--- src/rtl/pwm_pkg.sv ---
// pwm_pkg: shared magic, packet field positions, FSM states and FIFO entry layout
package pwm_pkg;

    localparam logic [15:0] PWM_MAGIC = 16'h5057;
    localparam int MAGIC_LSB = 16;
    localparam int CNT_LSB   = 8;
    localparam int CH_LSB    = 24;
    localparam int EN_BIT    = 0;
    localparam int VAL_W     = 28;

    typedef enum logic [2:0] {
        IDLE,
        ENT_CH,
        ENT_PER,
        ENT_HL,
        DROP
    } pwm_state_t;

    typedef struct packed {
        logic [7:0]       channel;
        logic             en;
        logic [VAL_W-1:0] period;
        logic [VAL_W-1:0] hlevel;
    } pwm_entry_t;

endpackage

--- src/rtl/pwm_cfg_fifo.sv ---
// pwm_cfg_fifo: entry FIFO with speculative write pointer, commit and rewind
module pwm_cfg_fifo
    import pwm_pkg::*;
#(
    parameter int DEPTH = 32
) (
    input  logic                     clk,
    input  logic                     rst,
    input  logic                     push,
    input  pwm_entry_t               push_data,
    input  logic                     commit,
    input  logic                     rewind,
    input  logic                     pop,
    output pwm_entry_t               rd_data,
    output logic                     rd_empty,
    output logic [$clog2(DEPTH):0]   used
);

    localparam int AW = $clog2(DEPTH);

    pwm_entry_t    mem [DEPTH];
    logic [AW:0]   wr_ptr;
    logic [AW:0]   cm_ptr;
    logic [AW:0]   rd_ptr;

    // storage write at the speculative pointer
    always_ff @(posedge clk) begin
        if (push) mem[wr_ptr[AW-1:0]] <= push_data;
    end

    // pointers: rewind drops uncommitted entries, commit publishes them to the reader
    always_ff @(posedge clk or posedge rst) begin
        if (rst) begin
            wr_ptr <= '0;
            cm_ptr <= '0;
            rd_ptr <= '0;
        end else begin
            if (rewind) wr_ptr <= cm_ptr;
            else if (push) wr_ptr <= wr_ptr + 1'b1;
            if (commit) cm_ptr <= wr_ptr;
            if (pop) rd_ptr <= rd_ptr + 1'b1;
        end
    end

    assign rd_data  = mem[rd_ptr[AW-1:0]];
    assign rd_empty = rd_ptr == cm_ptr;
    assign used     = wr_ptr - rd_ptr;

endmodule

--- src/rtl/pwm_cfg_parser.sv ---
// pwm_cfg_parser: parses UDP PWM configuration packets into an all-or-nothing entry stream
module pwm_cfg_parser
    import pwm_pkg::*;
#(
    parameter logic [15:0] DST_PORT    = 16'd8080,
    parameter int          CHANNEL_NUM = 8,
    parameter int          FIFO_DEPTH  = 32
) (
    input  logic        clk,
    input  logic        rst,
    input  logic [31:0] rx_axis_udp_tdata,
    input  logic        rx_axis_udp_tvalid,
    input  logic        rx_axis_udp_tlast,
    input  logic [15:0] rx_axis_udp_tuser,
    output logic        cfg_vld,
    input  logic        cfg_ready,
    output logic [7:0]  cfg_channel,
    output logic        cfg_en,
    output logic [27:0] cfg_period,
    output logic [27:0] cfg_hlevel,
    output logic [15:0] pkt_cnt,
    output logic [15:0] err_cnt
);

    localparam int AW = $clog2(FIFO_DEPTH);

    pwm_state_t       state_q, state_d;
    logic [7:0]       cnt_q, cnt_d;
    logic [7:0]       ch_q, ch_d;
    logic             en_q, en_d;
    logic [VAL_W-1:0] per_q, per_d;
    logic             commit_q, commit_d;
    logic             push, rewind, err_inc, pop;
    pwm_entry_t       rd_data, out_q;
    logic             rd_empty;
    logic [AW:0]      used;
    logic [15:0]      hdr_magic;
    logic [7:0]       hdr_n, beat_ch;
    logic [31:0]      occ;
    logic             hdr_bad, ch_bad, last_beat;

    assign hdr_magic = rx_axis_udp_tdata[MAGIC_LSB +: 16];
    assign hdr_n     = rx_axis_udp_tdata[CNT_LSB +: 8];
    assign beat_ch   = rx_axis_udp_tdata[CH_LSB +: 8];
    assign last_beat = rx_axis_udp_tlast;
    // the output register holds one entry, so it counts against free space
    assign occ       = 32'(used) + 32'(cfg_vld);
    assign hdr_bad   = hdr_magic != PWM_MAGIC || hdr_n == 8'd0
                     || 32'(hdr_n) > 32'(FIFO_DEPTH) - occ || last_beat;
    assign ch_bad    = {1'b0, beat_ch} >= 9'(CHANNEL_NUM);
    assign pop       = !rd_empty && (!cfg_vld || cfg_ready);

    // next-state and datapath control for the packet parser
    always_comb begin
        state_d  = state_q;
        cnt_d    = cnt_q;
        ch_d     = ch_q;
        en_d     = en_q;
        per_d    = per_q;
        push     = 1'b0;
        rewind   = 1'b0;
        err_inc  = 1'b0;
        commit_d = 1'b0;
        if (rx_axis_udp_tvalid) begin
            case (state_q)
                IDLE: begin
                    if (rx_axis_udp_tuser != DST_PORT) begin
                        state_d = last_beat ? IDLE : DROP;
                    end else if (hdr_bad) begin
                        err_inc = 1'b1;
                        state_d = last_beat ? IDLE : DROP;
                    end else begin
                        cnt_d   = hdr_n;
                        state_d = ENT_CH;
                    end
                end
                ENT_CH: begin
                    if (ch_bad || last_beat) begin
                        err_inc = 1'b1;
                        rewind  = 1'b1;
                        state_d = last_beat ? IDLE : DROP;
                    end else begin
                        ch_d    = beat_ch;
                        en_d    = rx_axis_udp_tdata[EN_BIT];
                        state_d = ENT_PER;
                    end
                end
                ENT_PER: begin
                    if (last_beat) begin
                        err_inc = 1'b1;
                        rewind  = 1'b1;
                        state_d = IDLE;
                    end else begin
                        per_d   = rx_axis_udp_tdata[VAL_W-1:0];
                        state_d = ENT_HL;
                    end
                end
                ENT_HL: begin
                    if ((cnt_q == 8'd1) != last_beat) begin
                        err_inc = 1'b1;
                        rewind  = 1'b1;
                        state_d = last_beat ? IDLE : DROP;
                    end else begin
                        push     = 1'b1;
                        cnt_d    = cnt_q - 8'd1;
                        commit_d = last_beat;
                        state_d  = last_beat ? IDLE : ENT_CH;
                    end
                end
                DROP: state_d = last_beat ? IDLE : DROP;
                default: state_d = IDLE;
            endcase
        end
    end

    // parser state and per-entry holding registers
    always_ff @(posedge clk or posedge rst) begin
        if (rst) begin
            state_q  <= IDLE;
            cnt_q    <= '0;
            ch_q     <= '0;
            en_q     <= 1'b0;
            per_q    <= '0;
            commit_q <= 1'b0;
        end else begin
            state_q  <= state_d;
            cnt_q    <= cnt_d;
            ch_q     <= ch_d;
            en_q     <= en_d;
            per_q    <= per_d;
            commit_q <= commit_d;
        end
    end

    // saturating packet and error counters; a packet counts when it commits
    always_ff @(posedge clk or posedge rst) begin
        if (rst) begin
            pkt_cnt <= '0;
            err_cnt <= '0;
        end else begin
            if (commit_q && pkt_cnt != 16'hFFFF) pkt_cnt <= pkt_cnt + 16'd1;
            if (err_inc && err_cnt != 16'hFFFF) err_cnt <= err_cnt + 16'd1;
        end
    end

    // registered valid/ready output stage, refilled from committed entries
    always_ff @(posedge clk or posedge rst) begin
        if (rst) begin
            cfg_vld <= 1'b0;
            out_q   <= '0;
        end else if (pop) begin
            cfg_vld <= 1'b1;
            out_q   <= rd_data;
        end else if (cfg_ready) begin
            cfg_vld <= 1'b0;
        end
    end

    assign cfg_channel = out_q.channel;
    assign cfg_en      = out_q.en;
    assign cfg_period  = out_q.period;
    assign cfg_hlevel  = out_q.hlevel;

    pwm_cfg_fifo #(
        .DEPTH(FIFO_DEPTH)
    ) u_fifo (
        .clk      (clk),
        .rst      (rst),
        .push     (push),
        .push_data('{channel: ch_q, en: en_q, period: per_q,
                     hlevel: rx_axis_udp_tdata[VAL_W-1:0]}),
        .commit   (commit_q),
        .rewind   (rewind),
        .pop      (pop),
        .rd_data  (rd_data),
        .rd_empty (rd_empty),
        .used     (used)
    );

endmodule
--- config.mk ---
export PLATFORM = ihp-sg13g2
export DESIGN_NAME = pwm_cfg_parser
export DESIGN_NICKNAME = d
export VERILOG_FILES = /design/src/rtl/pwm_pkg.sv /design/src/rtl/pwm_cfg_fifo.sv /design/src/rtl/pwm_cfg_parser.sv
export SDC_FILE = /design/constraint.sdc
export NUM_CORES = 2
export LEC_CHECK = 0
export BUFFER_PORTS_ARGS = -buffer_cell sg13g2_buf_2
export CAP_MARGIN = 20
export CORE_ASPECT_RATIO = 0.75
export CORE_UTILIZATION = 57
export CTS_CLUSTER_DIAMETER = 30
export DETAILED_ROUTE_END_ITERATION = 12
export PLACE_DENSITY = 0.77
export SLEW_MARGIN = 20
export SYNTH_ARGS = -nofsm -noshare
export SYNTH_HDL_FRONTEND = slang
export SYNTH_HIERARCHICAL = 1
export SYNTH_SLANG_ARGS = --single-unit
--- constraint.sdc ---
create_clock -name clk -period 8.8 [get_ports clk]
set_clock_uncertainty 0.1 [all_clocks]
set_input_delay 0.44 -clock clk [delete_from_list [all_inputs] [get_ports clk]]
set_output_delay 0.44 -clock clk [all_outputs]
set_load 0.01 [all_outputs]
# Yosys cells after proc, flatten, opt, wreduce, memory -nomap -nowiden
# Memory sizes are Yosys's and may differ from the RTL's. A register that Yosys moved wholly into a read port is not among the register bits.
# Cells that the tools add are included.
# totals
ff_bits	100
ramBits	2080
inputBits	53
output_inout_bits	98
mem_count	1
# memory_table
name	depth	width	rd	rd_clocked_by_memory_dff	write_ports	line_no	text
u_fifo.mem	32	65	1	1	1	pwm_cfg_fifo.sv:21	pwm_entry_t mem [DEPTH];
# op_classes
addsub	8
n_lt_le_gt_ge	2
eq_ne	14
mux	33
n_bitwise	2
n_reduce_logical	18
# ops
operator	count
$add 16x1->16 const B	2
$gt 8x32->1	1
$ne 16x16->1 const B	2
$mux 8	3
$mux 1	18
$ne 16x13->1 const B	1
$ne 16x15->1 const B	1
$pmux 8 s2	1
$mux 3	5
$pmux 3 s5	1
$add 6x1->6 const B	2
$mux 6	2
$eq 8x1->1 const B	1
$ge 8x4->1 const B	1
$logic_not 8->1	1
$sub 6x7->8 const A	1
$sub 8x1->8 const B	1
$add 6x1->7	1
$eq 3x2->1 const B	2
$eq 6x6->1	1
$ne 2x2->1 const B	3
$reduce_and 3->1	2
$reduce_bool 2->1	3
$sub 6x6->6	1
other kinds (12)	20

# Depth between registers and ports, before layout
# depth
depth_word	11
depth_mapped	18

# Modules after synthesis
# The synthesis kept the hierarchy.
# by_module_without_submodules
mod	n_inst	cells_per_inst	area_per_inst_um2	seq_area_each_um2
pwm_cfg_fifo	1	5726	180658.0	102778.5
pwm_cfg_parser	1	561	12236.1	7201.4

# Worst setup path before layout
# Ideal clock, no wire load.
# synth_timing
path_kind	input -> register
start	in rx_axis_udp_tlast
end	mem u_fifo/mem[2][24] in the netlist's numbering
setup_ps	122
arrival_time_ps	1846
path_slack_ps	6732
stages	14
cell_sequence	buf_2 -> xnor2_1 -> and3_1 -> buf_2 -> buf_2 -> buf_8 -> nor2b_2 -> nand2_2 -> buf_8 -> nor3_2 -> buf_8 -> buf_16 -> buf_16 -> mux2_1
# synth_between
elab_chain_len	6
# synth_rtl
element	line_no	text
start: declaration	pwm_cfg_parser.sv:13	input logic rx_axis_udp_tlast,
$ne 1x1->1	pwm_cfg_parser.sv:99	if ((cnt_q == 8'd1) != last_beat) begin
$mux 1	pwm_cfg_parser.sv:99	
$mux 1	pwm_cfg_parser.sv:65	case (state_q)
$mux 1	pwm_cfg_parser.sv:64	if (rx_axis_udp_tvalid) begin
via push	pwm_cfg_parser.sv:33	logic push, rewind, err_inc, pop;
$mux 1	pwm_cfg_fifo.sv:28	if (push) mem[wr_ptr[AW-1:0]] <= push_data;
$mux 1 (implied by the code)	pwm_cfg_fifo.sv:28	
end: declaration	pwm_cfg_fifo.sv:21	
# The timed path passes the listed nets, and every way through them passes these cells.

# Worst setup path in the final report
# layout_timing
start	reg cnt_q[0]
end	mem u_fifo/mem[23][47] in the netlist's numbering
# layout_between
elab_chain_len	7
# layout_rtl
element	line_no	text
start: declaration	pwm_cfg_parser.sv:28	logic [7:0] cnt_q, cnt_d;
start signal: assignment	pwm_cfg_parser.sv:127	cnt_q <= cnt_d;
$eq 8x1->1	pwm_cfg_parser.sv:99	
$ne 1x1->1	pwm_cfg_parser.sv:99	
$mux 1	pwm_cfg_parser.sv:99	
$mux 1	pwm_cfg_parser.sv:65	
$mux 1	pwm_cfg_parser.sv:64	
$mux 1	pwm_cfg_fifo.sv:28	
$mux 1 (implied by the code)	pwm_cfg_fifo.sv:28	
# Every way passes these cells.

==> impl_results.md <==
* Yosys top cell by area: dfrbpq_1
* Top Ports at 151
* Crit path DAT at 4390 ps
* Drt drc at 0
* CTS tree: done
* Wire per inst at 39.35 um
* Tcrit/Tclk final at 0.4698
* Total CTS buffers at 626
* Area fraction of the dominant cell type after synthesis at 0.5702
* Clock transition at path regs at 20 ps
* Crit Path Category: flip-flop to flip-flop
* Max-fanout violation count at 1
* Taps Inserted at 0
* Max Fclk at 241.9 MHz
* Initial Util at 0.5761
* Die height at 538.8 um
* Finished Cell Area at 236,700 um2
* Peak supply drop at 4.052 mV
* Ys flop type: dfrbpq_1
* Min-delay src: rx_axis_udp_tdata[9]
* Largest net degree at the start of global routing at 17
* Vias in the first global route at 65,650
* Max_slew headroom at 0.6686
* Hold Path Cell Cnt at 2
* HP Class: primary input to flip-flop
* Outcome: finished, violations left
* Cell Rows at 132
* Floorplan Core Area at 334,800 um2
* Fraction of layout cells with a size suffix above 1 at 0.1115
* Endpoints failing setup at 0
* Final Net Count at 9,357
* Post-cts sizing count at 0
* Fin crit period at 4134 ps
* Crit. End Element: flip-flop
* Leakage at 8259 nW
* Slew Viols, Final at 0
* Synth cell types at 41
* Seq pwr share at 0.395
* Slew @ Worst Pin at 831.0 ps
* R2r worst-path depth at 11
* Global-route wire length before repair at 552.6 mm
* FF+latch count, synth at 2,245
* Cells after Synth at 6,287
* CP Launch Point: cnt_q[0]$_DFFE_PP0P_
* Placer congestion estimate at 0.4724
* Internal power at 0.02903 W
* Total gr overflow at 0
* Comb power frac at 0.144
* DR pass1 iterations at 5
* Critical Path RT at 9050 ps
* CTS root buf: buf_16
* Avg Cell Area, Syn at 30.68 um2
* Syn Std Cell Area at 192,900 um2
* Dpl hpwl at 267.8 mm
* Critical Path Start Type: flip-flop
* Tot Pwr at 0.03518 W
* Clk Latency, worst-skew pair at 480 ps
* CTS max path bufs at 4
* Mean number of vias per cell at 6.196
* Unrepaired setup endpoints after global routing: no
* Clock network power share at 0.461
* Die Width at 706.7 um
* Synth top area cells: dfrbpq_1, mux2_1, mux4_1, buf_16, buf_8
* # port buffers at 150
* Max Cap Viol at 0
* Cell Area, Placed at 202,700 um2
* Initial antenna violation count at 7
* Post-Route Utilization at 0.7069
* Sw frac at 0.1746
* Die area at 380,800 um2
* Synth-to-Final Area Change at 22.70%
* Overall Global Routing Usage at 0.1250
* Starting DRT DRC Count at 2,822
* Sequential share of the synthesized area at 0.5702
* Net switching power at 0.006142 W
* Via count at 59,709
* Routed wire length at 379.2 mm
* R2r startpoint: cnt_q[0]$_DFFE_PP0P_
* Synthesis Warnings at 4
* Clk sinks at 2,245
* Final hold slack at 161.7 ps
* PwrDens at 148.6 nW/um2
* Setup TNS at 0 ps
* Failing checks: fanout limit
* CP max FO at 8
* Final ANT Viol Nets at 0
* H-tree levels at 7
* Final hold vios at 0
## power groups by stage
stage	Combinational [W]	Clock, W	Sequential (W)
after floorplan	0.00443	0	0.0140
after global placement	0.00498	0	0.0140
after detailed placement	0.00500	0	0.0140
after CTS	0.00501	0.0162	0.0139
after global routing	0.00520	0.0167	0.0139
final	0.00505	0.0162	0.0139
## worst paths after layout
check | to | slack (ps)
worst max-delay path | u_fifo/mem[23][47]$_DFFE_PP_ | 4670
worst min-delay path | u_fifo/mem[27][9]$_DFFE_PP_ | 160
worst max register to register | u_fifo/mem[23][47]$_DFFE_PP_ | 4670
worst min register to register | err_cnt[8]$_DFFE_PP0P_ | 190
max in group asynchronous | cfg_period[5]$_DFFE_PP0P_ | 6220
min in group asynchronous | u_fifo/rd_ptr[2]$_DFFE_PP0P_ | 220
## flip-flops by register name, indices dropped and copies added (netlist names)
name / cells
en_q: 1
per_q: 28
pkt_cnt: 16
ch_q: 8
cnt_q: 8
state_q: 3
cfg_period: 28
cfg_vld: 1
cfg_hlevel: 28
u_fifo/cm_ptr: 6
err_cnt: 16
cfg_channel: 8
u_fifo/mem: 2080
cfg_en: 1
u_fifo/wr_ptr: 6
commit_q: 1
u_fifo/rd_ptr: 6
## placed cells by master (no fill, tap or decap), types with 14 or more instances in the layout
cell / instances
mux2_1: 2256
dfrbpq_1: 2245
tiehi: 2080
buf_1: 882
buf_16: 673
mux4_1: 650
buf_2: 150
inv_1: 113
inv_2: 93
buf_8: 78
nand2_1: 37
xnor2_1: 35
nor2_1: 31
inv_4: 27
a21oi_1: 26
o21ai_1: 26
nor2b_1: 26
nand3_1: 25
nor2_2: 20
nand4_1: 18
xor2_1: 14
and2_1: 14
## per-layer routing
| layer | global-route usage | up-vias | routed length, um | share of wire |
|---|---|---|---|---|
| Metal4 | 0.003629 | 16 | 7387 | 0.019 |
| Metal1 | - | 30147 | - | - |
| Metal2 | 0.2905 | 28695 | 195900 | 0.52 |
| Metal5 | 0 | - | 88 | 0.00023 |
| Metal3 | 0.2125 | 851 | 175800 | 0.46 |
## cells in the mapped netlist (9+ instances only)
library cell and instances:
buf_16 112, buf_8 165, a221oi_1 10, nor2_1 31, buf_2 81, dfrbpq_1 2245
buf_1 289, nor2b_1 26, and2_1 14, nand3_1 25, a21oi_1 26, or2_1 9
xor2_1 14, nand4_1 18, nor2_2 20, mux4_1 650, inv_1 24, xnor2_1 35
nand2_1 37, o21ai_1 26, buf_4 86, nor3_1 13, mux2_1 2256
## kinds of logic after synthesis
logic type | count (synthesis) | share of synthesized area
simple gates | 254 | 0.01317
other cells | 1 | 0.00003762
buf+inv | 758 | 0.06840
mux | 2906 | 0.3406
compound gates | 74 | 0.003949
xor+xnor | 49 | 0.003687
flops | 2245 | 0.5702
## metrics by stage
step           instances  worst slack (ps)
2_1_floorplan       8366              5546
6_report            9636              4666
5_1_grt             9635              4530
3_3_place_gp        8665              4874
3_5_place_dp        8665              4787
4_1_cts             9633              4768
## worst max-delay path: stages, from the launching register on
cell      delay, ps
dfrbpq_1        250
nor2b_1         190
and3_1          190
xnor2_1         110
and3_1          220
nand4_1         390
nor2b_1         750
buf_1           440
buf_1           480
buf_1           290
buf_1           350
mux2_1          240
## final cells by class
cell class,count,area (um2)
clock inverter,208,1442
antenna,1,5.443
sequential,2245,110000
tie,2080,15100
timing repair buffer,1043,7942
multi-input combinational,3283,69710
fill,12500,98140
clock buffer,751,32370
inverter,25,141.5
## repair_timing
item                                   in CTS  in global routing
endpoints found under the hold margin      28                  5
setup buffers                               0                  0
hold buffers                                9                  2
No activity file was read; power rests on OpenSTA's default activity.
